===== config.mk =====
export PLATFORM = ihp-sg13g2
export DESIGN_NAME = bip_exec_controller
export DESIGN_NICKNAME = d
export VERILOG_FILES = /design/src/rtl/bip_exec_controller.sv
export SDC_FILE = /design/constraint.sdc
export NUM_CORES = 1
export LEC_CHECK = 0
export BUFFER_PORTS_ARGS = -buffer_cell sg13g2_buf_2
export CAP_MARGIN = 20
export CORE_MARGIN = 25
export CORE_UTILIZATION = 54
export CTS_BUF_LIST = sg13g2_buf_4 sg13g2_buf_8 sg13g2_buf_16
export DETAILED_ROUTE_END_ITERATION = 8
export PLACE_DENSITY = 0.8
export SYNTH_ARGS = -nofsm -noshare
export SYNTH_HDL_FRONTEND = slang
export SYNTH_SLANG_ARGS = --single-unit

===== constraint.sdc =====
create_clock -name i_clock -period 2.14 [get_ports i_clock]
set_clock_uncertainty 0.05 [all_clocks]
set_input_delay 0.321 -clock i_clock [delete_from_list [all_inputs] [get_ports i_clock]]
set_output_delay 0.321 -clock i_clock [all_outputs]
set_load 0.02 [all_outputs]

===== src/rtl/bip_exec_controller.sv =====
// bip_exec_controller: sequences the BIP from UART host commands.
// Gates the BIP execute enable (run / single step / host stop / stop on the
// HALT opcode) and streams a PC / INSTR / ACC snapshot to the UART
// transmitter one byte at a time, MSB first per field.
// Optional feature: define BIP_CYCLE_COUNT_EN to add a 16-bit count of
// executed instructions, appended to the snapshot frame as CNT[15:8], CNT[7:0].
module bip_exec_controller #(
    parameter int                    N_DATA             = 8,
    parameter int                    NB_DATABIP         = 16,
    parameter int                    LOG2_N_INSMEM_ADDR = 11,
    parameter int                    NB_OPCODE          = 5,
    parameter logic [NB_OPCODE-1:0]  HALT_OPCODE        = 5'b00000
) (
    input  logic                          i_clock,
    input  logic                          i_reset,
    input  logic [N_DATA-1:0]             i_rx_data,
    input  logic                          i_rx_done,
    input  logic                          i_tx_done,
    input  logic [LOG2_N_INSMEM_ADDR-1:0] i_pc,
    input  logic [NB_DATABIP-1:0]         i_instruction,
    input  logic [NB_DATABIP-1:0]         i_acc,
    output logic                          o_bip_valid,
    output logic [N_DATA-1:0]             o_tx_data,
    output logic                          o_tx_start,
    output logic                          o_halted,
    output logic                          o_busy
);

    typedef enum logic [2:0] {
        ST_IDLE,
        ST_RUN,
        ST_STEP,
        ST_SNAP,
        ST_SEND,
        ST_WAIT_TX
    } state_t;

    localparam logic [N_DATA-1:0] CMD_RUN  = N_DATA'(8'h52);  // 'R'
    localparam logic [N_DATA-1:0] CMD_STEP = N_DATA'(8'h53);  // 'S'
    localparam logic [N_DATA-1:0] CMD_DUMP = N_DATA'(8'h44);  // 'D'
    localparam logic [N_DATA-1:0] CMD_STOP = N_DATA'(8'h48);  // 'H'

`ifdef BIP_CYCLE_COUNT_EN
    localparam int CNT_W = 16;
`else
    localparam int CNT_W = 0;
`endif
    // Frame = PC zero-extended to 16 bits, instruction, ACC (+ counter).
    localparam int FRAME_W     = 16 + 2 * NB_DATABIP + CNT_W;
    localparam int FRAME_BYTES = FRAME_W / N_DATA;
    localparam int IDX_W       = $clog2(FRAME_BYTES);
    localparam logic [IDX_W-1:0] LAST_IDX = IDX_W'(FRAME_BYTES - 1);

    state_t               state_q;
    logic [FRAME_W-1:0]   snap_q;
    logic [IDX_W-1:0]     idx_q;
    logic [N_DATA-1:0]    tx_data_q;
    logic                 tx_start_q;
    logic                 halted_q;
    logic                 is_halt;
    logic [FRAME_W-1:0]   live_frame;

    // Byte idx of a frame, counted from the most significant end.
    function automatic logic [N_DATA-1:0] frame_byte(input logic [FRAME_W-1:0] f,
                                                     input logic [IDX_W-1:0]   idx);
        return f[(FRAME_BYTES - 1 - int'(idx)) * N_DATA +: N_DATA];
    endfunction

    assign is_halt = (i_instruction[NB_DATABIP-1 -: NB_OPCODE] == HALT_OPCODE);

`ifdef BIP_CYCLE_COUNT_EN
    logic [15:0] cnt_q;

    // Executed-instruction counter; wraps naturally, cleared only by reset.
    always_ff @(posedge i_clock or posedge i_reset) begin
        if (i_reset) begin
            cnt_q <= '0;
        end else if (o_bip_valid) begin
            cnt_q <= cnt_q + 16'd1;
        end
    end

    assign live_frame = {16'(i_pc), i_instruction, i_acc, cnt_q};
`else
    assign live_frame = {16'(i_pc), i_instruction, i_acc};
`endif

    // Command decode, run/step gating and byte-by-byte snapshot streaming.
    // tx_data/tx_start are loaded one edge early so they are valid in SEND.
    always_ff @(posedge i_clock or posedge i_reset) begin
        if (i_reset) begin
            state_q    <= ST_IDLE;
            // NOTE: the snapshot is a plain register (not a RAM), so it is
            // reset along with the rest of the state to give a known dump.
            snap_q     <= '0;
            idx_q      <= '0;
            tx_data_q  <= '0;
            tx_start_q <= 1'b0;
            halted_q   <= 1'b0;
        end else begin
            // NOTE: non-blocking assignments only in sequential logic, so every
            // register samples pre-edge values regardless of statement order.
            tx_start_q <= 1'b0;
            case (state_q)
                ST_IDLE: begin
                    if (i_rx_done) begin
                        if (i_rx_data == CMD_RUN && !halted_q) begin
                            state_q <= ST_RUN;
                        end else if (i_rx_data == CMD_STEP && !halted_q) begin
                            state_q <= ST_STEP;
                        end else if (i_rx_data == CMD_DUMP) begin
                            state_q <= ST_SNAP;
                        end
                    end
                end
                ST_RUN: begin
                    // HALT wins over a host stop arriving in the same cycle.
                    if (is_halt) begin
                        halted_q <= 1'b1;
                        state_q  <= ST_SNAP;
                    end else if (i_rx_done && i_rx_data == CMD_STOP) begin
                        state_q  <= ST_SNAP;
                    end
                end
                ST_STEP: begin
                    state_q <= ST_SNAP;
                end
                ST_SNAP: begin
                    snap_q     <= live_frame;
                    idx_q      <= '0;
                    tx_data_q  <= frame_byte(live_frame, '0);
                    tx_start_q <= 1'b1;
                    state_q    <= ST_SEND;
                end
                ST_SEND: begin
                    state_q <= ST_WAIT_TX;
                end
                ST_WAIT_TX: begin
                    if (i_tx_done) begin
                        if (idx_q == LAST_IDX) begin
                            state_q <= ST_IDLE;
                        end else begin
                            idx_q      <= idx_q + 1'b1;
                            tx_data_q  <= frame_byte(snap_q, IDX_W'(idx_q + 1'b1));
                            tx_start_q <= 1'b1;
                            state_q    <= ST_SEND;
                        end
                    end
                end
                default: begin
                    state_q <= ST_IDLE;
                end
            endcase
        end
    end

    assign o_bip_valid = ((state_q == ST_RUN) && !is_halt) || (state_q == ST_STEP);
    assign o_tx_data   = tx_data_q;
    assign o_tx_start  = tx_start_q;
    assign o_halted    = halted_q;
    assign o_busy      = (state_q != ST_IDLE);

endmodule

==> implementation parameters, run 1 <==
Parameter                              Value

Clocking
  TritonCTS clock tree ... done
  Insertion delay to the later sink of the worst-skew pair ... about 0.45 ns
  Clock root cell ... buf_4
  Level count of the clock H-tree ... 4
  Buffers from clock root to sink, at most ... 2
  Clock slew at reported path FFs ... 0.03 ns
  Total number of clock tree sinks ... 59
  Number of buffers inserted by post-CTS setup repair ... 0
  Number of cells upsized or downsized after cts ... 0
  CTS Buf Count ... 17

Cells and area
  Fraction of final layout cells with drive strength greater than 1 ... a little under a quarter
  Final std cell area, no fill ... 7070 um^2
  Final core utilization ... between 70% and 80%
  Antenna diode instance count ... 0
  Post-synthesis to final-layout area growth ... 39.3%
  Post-layout net count ... 429

Logic synthesis
  Number of standard cells after synthesis ... 238
  Synthesis-stage register bit count ... 59
  Seq/Total Area, Yosys ... a little under three fifths
  Combinational family with the most area after synthesis ... multiplexers
  Mux cell area share after synthesis ... 18.4%
  Distinct cell type count of the synthesized netlist ... 29
  Complex-gate fraction of the synthesized area ... under 10%
  Basic-gate share of the synthesized area counting and, or, nand and nor cells ... 13.3%
  Syn_area_per_cell ... 21.3 um^2
  Synthesized Nets ... 293
  Synth warnings ... 1
  Xor-xnor portion of the synthesized cell area ... less than 1%
  Area of the mapped netlist ... 5070 um^2

Timing
  Final critical-path share of the clock period ... 81.4%
  Final-layout worst hold slack ... 0.0146 ns
  Setup Viol. Count Final ... 0
  Pins over their fanout limit ... 1
  Transition at the pin with the smallest max-transition slack ... approximately 0.33 ns
  Setup TNS ... 0 ns
  Max transition margin ... about 87%
  Minimum period implied by the final worst setup slack ... 1.74 ns
  RSZ-0062 raised after global routing ... no
  Max-slew violation total from the final report ... 0
  Maximum operating frequency ... 574 MHz
  Final hold violation count ... 0

GRT
  Most congested layer reported by global routing ... Metal2
  Pin count of the biggest net entering global routing ... 17
  Antenna violations before repair ... 0
  GRT Metal2 Usage ... 16.8%
  Total Routing Usage GR ... 6.69%
  Number of global-route vias before repair ... 2281
  Metal3 global-route usage ... 10.6%
  Metal4 usage in global routing ... 0%
  Global-route wire length before repair ... about 15 mm
  Residual overflow from global routing ... 0

Hold path
  Class of the tightest hold or removal check ... in -> reg

Outcome
  Violations in the final reports ... fanout limit
  Outcome ... finished, violations left

Floorplanning
  Row count ... 25
  Die area ... 21600 um^2
  Die boundary width ... 147 um
  Tap cell instance count ... 0
  Initial core utilization ... 55.9%
  Ports placed on the boundary ... 67
  Die outline height ... 147 um
  Core region area ... 9070 um^2

Run
  Count of max-cap constraint violations ... 0

Power and ir drop
  Part of the total power dissipated in sequential elements ... a little under half
  Power density of the placed cells ... 749 nW/um^2
  Net switching share of the total power ... 22.6%
  NetSw ... between 0.001 and 0.0015 W
  Share of total power in combinational logic ... 24.8%
  Internal power component ... 0.00410 W
  Clock share of power ... 29.3%
  Static leakage ... 202 nW
  Maximum resistive drop on vdd ... 6.26 mV

Routing
  Metal4 WL post-DR ... around 330 um
  Remaining antenna violation count after routing ... 0
  Metal3 Routed Length ... 4.70 mm
  DRC violation total after the first TritonRoute iteration ... around 120
  Number of search-and-repair iterations in the first detailed-routing pass ... 4
  Wire length on Metal2 ... between 5 and 6 mm
  Vias per cell ... 6.06
  WL final ... ~11 mm
  Total number of vias ... 2284
  Number of remaining DRC errors ... 0
  Routed len/inst ... 28.9 um

Setup path
  Classification of the worst setup path ... in -> out
  CP Data Required Time ... 1.77 ns
  Arrival time reported for the critical path endpoint ... ~1.4 ns
  Launching element type of the critical path ... primary input
  Register-to-register setup slack ... ~0.8 ns
  Endpoint type of the worst setup path ... output port
  Worst Path Max Fanout ... 3

Place
  Detailed Place HPWL ... 7.77 mm
  Global placer's final weighted congestion ... 0.504
  Area post-placement ... 5730 um^2
  Number of I/O port buffers ... 66
[metrics by stage]
| step | total power [W] | setup WS (ns) | std cells |
|---|---|---|---|
| detailed placement | 0.00369 | 0.786 | 320 |
| finish | 0.00529 | 0.399 | 377 |
| floorplan | 0.00337 | 0.526 | 238 |
| CTS | 0.00530 | 0.591 | 362 |
| global placement | 0.00364 | 0.816 | 320 |
| global route | 0.00554 | 0.319 | 377 |
[worst paths after layout]
check	cells past startpoint	endpoint	startpoint
worst min-delay path	2	snap_q[5]$_DFFE_PP0P_	i_acc[5]
min in group asynchronous	2	snap_q[22]$_DFFE_PP0P_	i_reset
worst min register to register	2	o_tx_data[7]$_DFFE_PP0P_	snap_q[39]$_DFFE_PP0P_
max in group asynchronous	4	snap_q[39]$_DFFE_PP0P_	i_reset
worst max register to register	5	snap_q[27]$_DFFE_PP0P_	state_q[1]$_DFFE_PP0P_
worst max-delay path	7	o_bip_valid	i_instruction[13]
[power by group through the flow]
stage                     sequential [W]  clock, W  combinational [W]
final                            0.00243   0.00155            0.00131
after global routing             0.00247   0.00163            0.00143
after CTS                        0.00243   0.00157            0.00130
after detailed placement         0.00244         0            0.00125
after global placement           0.00243         0            0.00122
after floorplan                  0.00240         0           0.000972
[synth_stat cells, drive strengths merged]
library cell | n | area, um^2
dfrbpq | 59 | 2890
mux2 | 43 | 780
o21ai | 20 | 181
nand2 | 18 | 131
a22oi | 12 | 130
buf | 12 | 147
nand2b | 12 | 109
nor2b | 11 | 103
nor2 | 9 | 68.9
nand3 | 8 | 72.6
inv | 6 | 38.1
a21oi | 5 | 50.8
nand4 | 5 | 54.4
mux4 | 4 | 152
nor4 | 4 | 54.4
and2 | 3 | 27.2
nor3 | 3 | 27.2
a21o | 1 | 12.7
and3 | 1 | 12.7
nand3b | 1 | 12.7
xor2 | 1 | 14.5
[registers in the layout, indices dropped and copies added, names as in the netlist]
| signal | cells |
|---|---|
| snap_q | 43 |
| o_tx_data | 8 |
| idx_q | 3 |
| state_q | 3 |
| o_halted | 1 |
| o_tx_start | 1 |
[worst max-delay path: stages]
cell	delay [ns]
dlygate4sd3_1	0.37
buf_2	0.09
nor4_1	0.17
nand2b_1	0.16
a21oi_1	0.11
nor2_1	0.04
buf_2	0.10
[layout make-up]
type                       count  area [um^2]
sequential                    59         2890
clock buffer                  17          740
multi-input combinational    161         2000
timing repair buffer         129         1370
clock inverter                 5         27.2
fill                         314         2010
inverter                       6         38.1
[metal layers]
metal | vias to the layer above | part of all wire [%]
Metal1 | 1181 | -
Metal2 | 1041 | 54
Metal3 | 58 | 43
Metal4 | 4 | 3.0
Metal5 | - | 0.073
[timing repair]
action / 4_1_cts / 5_1_grt
endpoints found under the setup margin: 0 / 0
endpoints found under the hold margin: 20 / 15
hold buffers: 20 / 15
[placed cells by master (no fill, tap or decap), types with 3 or more instances in the layout]
| master | instances |
|---|---|
| buf_1 | 28 |
| buf_2 | 66 |
| nor2_1 | 8 |
| o21ai_1 | 20 |
| a22oi_1 | 12 |
| nor4_1 | 3 |
| buf_16 | 16 |
| nor3_1 | 3 |
| nor2b_1 | 10 |
| mux4_1 | 4 |
| nand2_1 | 18 |
| mux2_1 | 43 |
| dfrbpq_1 | 59 |
| inv_1 | 10 |
| nand2b_1 | 12 |
| nand4_1 | 5 |
| and2_1 | 3 |
| a21oi_1 | 4 |
| nand3_1 | 8 |
| dlygate4sd3_1 | 35 |
[cell families (layout without fill, tap and decap cells)]
group           Yosys count  count (layout)
mux                      47              47
xor+xnor                  1               1
compound gates           38              38
simple gates             75              75
buf+inv                  18             157
flops                    59              59
No activity file was read; power rests on OpenSTA's default activity.
==> run 2, diff against run 1 <==
- CORE_UTILIZATION: 54 -> 49
- PLACE_DENSITY: 0.8 -> 0.77
- clock period: 2.14 -> 1.5 ns (I/O delays scaled with it)
==> run 2 against run 1 <==
Effect of this change: the run still ends with fanout limit unresolved; critical path depth down 4; clock-buffer cell count stayed put; die area increased by 6.7%; critical endpoint is now o_busy; largest power group unchanged.
==> implementation parameters, run 2 (synthesis gave the netlist of run 1 again) <==
Parameter                              Value

GRT
  Antenna violations before repair ... 0 (unchanged)
  Global-route wire length before repair ... 16.5 mm (+7.0%)
  Pin count of the biggest net entering global routing ... 17 (unchanged)
  Number of global-route vias before repair ... 2407 (+5.5%)
  Total Routing Usage GR ... 6.48% (-0.21 points)
  Residual overflow from global routing ... 0 (unchanged)

Setup path
  Max incr delay on CP ... 0.24 ns (-0.13 ns)
  CP Data Required Time ... 1.22 ns (-0.55 ns)
  Slowest-stage cell, CP ... dfrbpq_1
  Worst Path Max Fanout ... 8 (+5)
  Arrival time reported for the critical path endpoint ... 1.10 ns (-0.27 ns)
  Worst path buffer plus inverter count ... 2 (-1)
  Launching element type of the critical path ... flop
  Family of cells with the greatest summed delay on the critical path ... buffers and inverters
  Endpoint type of the worst setup path ... output port
  Cell-by-cell listing of the critical path ... buf_1 -> nand2b_1 -> buf_2
  Classification of the worst setup path ... reg -> out

Timing
  Final critical-path share of the clock period ... around nine tenths
  Max transition margin ... 86.8% (about the same)
  Max-slew violation total from the final report ... 0 (unchanged)
  Final hold violation count ... 0 (unchanged)
  Maximum operating frequency ... ~730 MHz
  Setup TNS ... 0 ns (unchanged)
  Setup Viol. Count Final ... 0 (unchanged)
  Transition at the pin with the smallest max-transition slack ... 0.331 ns (-0.000414 ns)
  RSZ-0062 raised after global routing ... no
  Final-layout worst hold slack ... 0.0373 ns (+0.0228 ns)
  Minimum period implied by the final worst setup slack ... 1.37 ns
  Pins over their fanout limit ... 1 (unchanged)

Routing
  Number of search-and-repair iterations in the first detailed-routing pass ... 4 (unchanged)
  WL final ... 10.8 mm (-1.4%)
  Metal4 WL post-DR ... 173 um (-48%)
  Metal3 Routed Length ... 4.37 mm (-7.0%)
  Number of remaining DRC errors ... 0 (unchanged)
  Routed len/inst ... 27.2 um (-5.9%)
  Total number of vias ... 2293 (+0.39%)
  Remaining antenna violation count after routing ... 0 (unchanged)
  DRC violation total after the first TritonRoute iteration ... 192 (+57%)
  Wire length on Metal2 ... 6.21 mm (+5.8%)
  Vias per cell ... 5.81 (-4.2%)

Place
  Global placer's final weighted congestion ... 0.510 (+1.2%)
  Detailed Place HPWL ... 7.61 mm (-2.0%)
  Area post-placement ... 5780 um^2 (+0.89%)
  Number of I/O port buffers ... 66 (unchanged)

Hold path
  Class of the tightest hold or removal check ... in -> reg

Floorplanning
  Row count ... 26 (+4.0%)
  Core region area ... 9950 um^2 (+9.7%)
  Initial core utilization ... 50.9% (-5.0 points)
  Tap cell instance count ... 0 (unchanged)
  Ports placed on the boundary ... 67 (unchanged)
  Die area ... 23000 um^2 (+6.7%)
  Die boundary width ... 152 um (+3.3%)
  Die outline height ... 152 um (+3.3%)

Cells and area
  Register with the highest flop count ... snap_q
  Final core utilization ... 74.0% (-3.9 points)
  Antenna diode instance count ... 0 (unchanged)
  Fraction of final layout cells with drive strength greater than 1 ... 25.1% (+1.5 points)
  Most used cells in the layout excluding fill and tap cells ... buf_2 (72), dfrbpq_1 (58), dlygate4sd3_1 (49), mux2_1 (43), buf_1 (24)
  Most common library cell in the layout ignoring fill and taps ... buf_2
  Post-layout net count ... 447 (+4.2%)
  Post-synthesis to final-layout area growth ... 45.2%
  Number of flip-flops in the largest register ... 43 (unchanged)
  Final std cell area, no fill ... 7360 um^2 (+4.2%)

Power and ir drop
  Static leakage ... 239 nW (+18%)
  Final total power ... 0.00762 W (+44%)
  Maximum resistive drop on vdd ... 13.1 mV (+110%)
  Power density of the placed cells ... 1040 nW/um^2 (+38%)

Clocking
  Total number of clock tree sinks ... 59 (unchanged)
  Clock root cell ... buf_4
  Buffers from clock root to sink, at most ... 2 (unchanged)
  Insertion delay to the later sink of the worst-skew pair ... 0.46 ns (about the same)
  TritonCTS clock tree ... done
  Level count of the clock H-tree ... 4 (unchanged)
  Clock slew at reported path FFs ... 0.03 ns (about the same)
  CTS Buf Count ... 17 (unchanged)

Run
  Count of max-cap constraint violations ... 0 (unchanged)

Outcome
  Violations in the final reports ... fanout limit
  Outcome ... finished, violations left
run 2: cell count changes in the layout (fill, tap and decap cells not counted):
| cell | before | now |
|---|---|---|
| inv_1 | 10 | 9 |
| inv_2 | 0 | 1 |
| buf_1 | 28 | 24 |
| dfrbpq_2 | 0 | 1 |
| buf_4 | 1 | 2 |
| buf_2 | 66 | 72 |
| dlygate4sd3_1 | 35 | 49 |
| dfrbpq_1 | 59 | 58 |
| buf_8 | 0 | 1 |
run 2: worst min-delay path, delay by kind of cell:
kind | cells | cell delay (ns)
AO/OA/AOI/OAI | 2 | 0.11
buffers and inverters | 2 | 0.10
AND/OR/NAND/NOR | 1 | 0.05
run 2: path summary, 6_finish.rpt:
| kind | start | to | slack [ns] | cells past startpoint |
|---|---|---|---|---|
| setup reg to reg | state_q[0]$_DFFE_PP0P_ | state_q[1]$_DFFE_PP0P_ | 0.15 | 7 |
| max in group asynchronous | i_reset | snap_q[18]$_DFFE_PP0P_ | 0.57 | 5 |
| hold / removal | i_rx_data[2] | state_q[0]$_DFFE_PP0P_ | 0.04 | 5 |
| setup / recovery | state_q[2]$_DFFE_PP0P_ | o_busy | 0.13 | 3 |
| min in group asynchronous | i_reset | snap_q[35]$_DFFE_PP0P_ | 0.36 | 3 |
| hold reg to reg | snap_q[38]$_DFFE_PP0P_ | o_tx_data[6]$_DFFE_PP0P_ | 0.24 | 2 |
run 2: through the flow:
step	setup WS [ns]	cells
final	0.129	395
after global routing	0.0166	395
after floorplan	0.478	238
after detailed placement	0.254	322
after global placement	0.334	322
after CTS	0.0541	392
run 2: area by class of cell:
class / instances / area, um^2
repair buffers: 147 / 1670
inverters: 6 / 39.9
clock buffers: 17 / 740
clock inverters: 5 / 27.2
multi-input cells: 161 / 2000
flip-flops and latches: 59 / 2890
fillers: 397 / 2590
run 2: what timing repair did:
item	4_1_cts	5_1_grt
setup buffers	0	2
hold endpoints to repair	53	1
resized for setup	0	1
hold buffers	48	1
endpoints found under the setup margin	0	1
run 2: where the power goes:
group          switching, W  internal [W]  total [W]
clock network      0.000578       0.00164    0.00222
registers          0.000290       0.00317    0.00346
logic              0.000825       0.00112    0.00194
run 2: per-layer routing:
metal / GRT usage [%] / share of wire [%]
Metal2: 17.4 / 58
Metal3: 9.44 / 41
Metal4: 0 / 1.6
Metal5: 0 / 0
==> run 3, diff against run 2 <==
--- a/config.mk
+++ b/config.mk
@@ -7,2 +7,3 @@
 export LEC_CHECK = 0
+export ABC_CLOCK_PERIOD_IN_PS = 1500
 export BUFFER_PORTS_ARGS = -buffer_cell sg13g2_buf_2
--- a/constraint.sdc
+++ b/constraint.sdc
@@ -4,2 +4,2 @@
 set_output_delay 0.225 -clock i_clock [all_outputs]
-set_load 0.02 [all_outputs]
+set_load 0.05 [all_outputs]
==> run 3 against run 2 <==
Effect of this change: the run still ends with fanout limit unresolved; largest power group unchanged; via count grew 2.1%; cell area shrank 0.15%; register-to-register slack is essentially flat; first-iteration DRC count shrank 24%; highest routed layer unchanged; worst setup slack lost 0.029 ns; non-clock buffer count shrank 1; wire length grew 1.4%.
==> implementation parameters, run 3 (synthesis gave the netlist of run 1 again) <==
Parameter                              Value

Outcome
  Outcome ... finished, violations left
  Violations in the final reports ... fanout limit

Setup path
  Endpoint type of the worst setup path ... output port
  CP Data Required Time ... 1.22 ns (about the same)
  Worst reg-to-reg path cell count ... 9 (+2)
  Arrival time reported for the critical path endpoint ... 1.12 ns (+0.02 ns)
  Launching element type of the critical path ... flop
  Register-to-register setup slack ... 0.14 ns (about the same)
  Worst Path Max Fanout ... 8 (unchanged)
  Classification of the worst setup path ... reg -> out

Cells and area
  Non-Filler Instances ... 394 (-0.25%)
  Post-layout net count ... 446 (-0.22%)
  Most used cells in the layout excluding fill and tap cells ... buf_2 (67), dfrbpq_1 (58), dlygate4sd3_1 (47), mux2_1 (43), buf_1 (28)
  Antenna diode instance count ... 0 (unchanged)
  FF/Latch Area ... 2890 um^2 (unchanged)
  Post-synthesis to final-layout area growth ... 44.9%
  Register with the highest flop count ... snap_q
  Footprint of the multi-input gates ... 2000 um^2 (unchanged)
  Most common library cell in the layout ignoring fill and taps ... buf_2
  Layout fillers ... 413 (+4.0%)
  Number of flip-flops in the largest register ... 43 (unchanged)
  Fraction of final layout cells with drive strength greater than 1 ... 24.4% (-0.70 points)

Floorplanning
  Tap cell instance count ... 0 (unchanged)
  Die area ... 23000 um^2 (unchanged)
  Initial core utilization ... 50.9% (unchanged)
  Die boundary width ... 152 um (unchanged)
  Die outline height ... 152 um (unchanged)
  Row count ... 26 (unchanged)
  Core region area ... 9950 um^2 (unchanged)
  Ports placed on the boundary ... 67 (unchanged)

Routing
  Total number of vias ... 2342 (+2.1%)
  DRC violation total after the first TritonRoute iteration ... 146 (-24%)
  Vias per cell ... 5.94 (+2.4%)
  Number of search-and-repair iterations in the first detailed-routing pass ... 4 (unchanged)
  Number of remaining DRC errors ... 0 (unchanged)
  Metal4 WL post-DR ... 496 um (+190%)
  Metal3 Routed Length ... 4.42 mm (+1.2%)
  WL final ... 10.9 mm (+1.4%)
  Wire length on Metal2 ... 5.99 mm (-3.6%)
  Remaining antenna violation count after routing ... 0 (unchanged)
  Routed len/inst ... 27.7 um (+1.7%)
  Highest metal layer with signal wires ... Metal4

GRT
  Pin count of the biggest net entering global routing ... 17 (unchanged)
  Residual overflow from global routing ... 0 (unchanged)
  Number of global-route vias before repair ... 2443 (+1.5%)
  Global-route wire length before repair ... 16.8 mm (+1.8%)
  Total Routing Usage GR ... 6.57% (+0.089 points)
  Antenna violations before repair ... 0 (unchanged)

Power and ir drop
  Maximum resistive drop on vdd ... 14.7 mV (+13%)
  Power density of the placed cells ... 1060 nW/um^2 (+2.4%)
  Static leakage ... 234 nW (-2.2%)

Timing
  Setup Viol. Count Final ... 0 (unchanged)
  Setup TNS ... 0 ns (unchanged)
  Minimum period implied by the final worst setup slack ... 1.40 ns (+0.0285 ns)
  Max transition margin ... 87.0% (+0.18 points)
  Max-slew violation total from the final report ... 0 (unchanged)
  Final hold violation count ... 0 (unchanged)
  Pins over their fanout limit ... 1 (unchanged)
  Final critical-path share of the clock period ... 93.3% (+1.9 points)
  Maximum operating frequency ... 715 MHz (-2.0%)
  Transition at the pin with the smallest max-transition slack ... 0.327 ns (-0.00448 ns)

Clocking
  Clock slew at reported path FFs ... 0.03 ns (about the same)
  Buffers from clock root to sink, at most ... 2 (unchanged)
  Clock root cell ... buf_4
  Insertion delay to the later sink of the worst-skew pair ... 0.46 ns (about the same)
  TritonCTS clock tree ... done
  CTS Buf Count ... 17 (unchanged)
  Total number of clock tree sinks ... 59 (unchanged)
  Level count of the clock H-tree ... 4 (unchanged)

Hold path
  Number of stages on the worst hold path ... 4 (-1)
  Class of the tightest hold or removal check ... in -> reg

Run
  Count of max-cap constraint violations ... 0 (unchanged)

Place
  Global placer's final weighted congestion ... 0.509 (-0.26%)
  Detailed Place HPWL ... 7.71 mm (+1.3%)
  Number of I/O port buffers ... 66 (unchanged)
  Placed insts ... 321 (-0.31%)
[run 3: cell types whose count changed in the layout (fill, tap and decap cells not counted)]
| cell | previous run | this run |
|---|---|---|
| dlygate4sd3_1 | 49 | 47 |
| buf_4 | 2 | 3 |
| buf_8 | 1 | 2 |
| buf_1 | 24 | 28 |
| buf_2 | 72 | 67 |
[run 3: routing by layer]
metal   up-vias  global-route usage, %
Metal1     1214                      -
Metal2     1044                   17.2
Metal3       84                   9.83
Metal4        0                  0.155
Metal5        -                      0
[run 3: critical path, stage by stage (launching register included)]
cell	delay (ns)
dfrbpq_1	0.23
buf_1	0.17
nand2b_1	0.12
buf_2	0.15
[run 3: final cells by class]
class                      instances  area share, %
clock buffer                      17           10.1
timing repair buffer             146           22.5
multi-input combinational        161           27.2
inverter                           6          0.543
clock inverter                     5          0.370
sequential                        59           39.3
[run 3: timing repair]
action,CTS,global route
hold endpoints to repair,50,0
setup endpoints to repair,0,1
hold buffers,47,0
resized for setup,0,2
setup buffers,0,4
[run 3: final timing paths]
check                                             from                  endpoint
worst max-delay path            state_q[2]$_DFFE_PP0P_                    o_busy
worst min-delay path                      i_rx_data[3]    state_q[0]$_DFFE_PP0P_
worst max register to register  state_q[0]$_DFFE_PP0P_  o_tx_data[1]$_DFFE_PP0P_
worst min register to register  snap_q[38]$_DFFE_PP0P_  o_tx_data[6]$_DFFE_PP0P_
max in group asynchronous                      i_reset    snap_q[20]$_DFFE_PP0P_
min in group asynchronous                      i_reset    snap_q[35]$_DFFE_PP0P_
[run 3: report_power, final]
part	total, W	switching, W	internal (W)
clock	0.00221	0.000572	0.00164
combinational	0.00211	0.000973	0.00114
sequential	0.00347	0.000301	0.00317
total	0.00779	0.00185	0.00595
[run 3: metrics by stage]
stage	hold WS [ns]	instance area [um^2]	total power [W]	util (%)	worst slack, ns
final	0.0270	7350	0.00779	73.8	0.101
after detailed placement	0.225	5780	0.00543	58.1	0.266
after global routing	0.0286	7350	0.00816	73.8	-0.0132
after global placement	0.225	5780	0.00540	58.1	0.316
after floorplan	0.210	5070	0.00494	-	0.446
after CTS	0.00304	7310	0.00778	73.5	0.0167
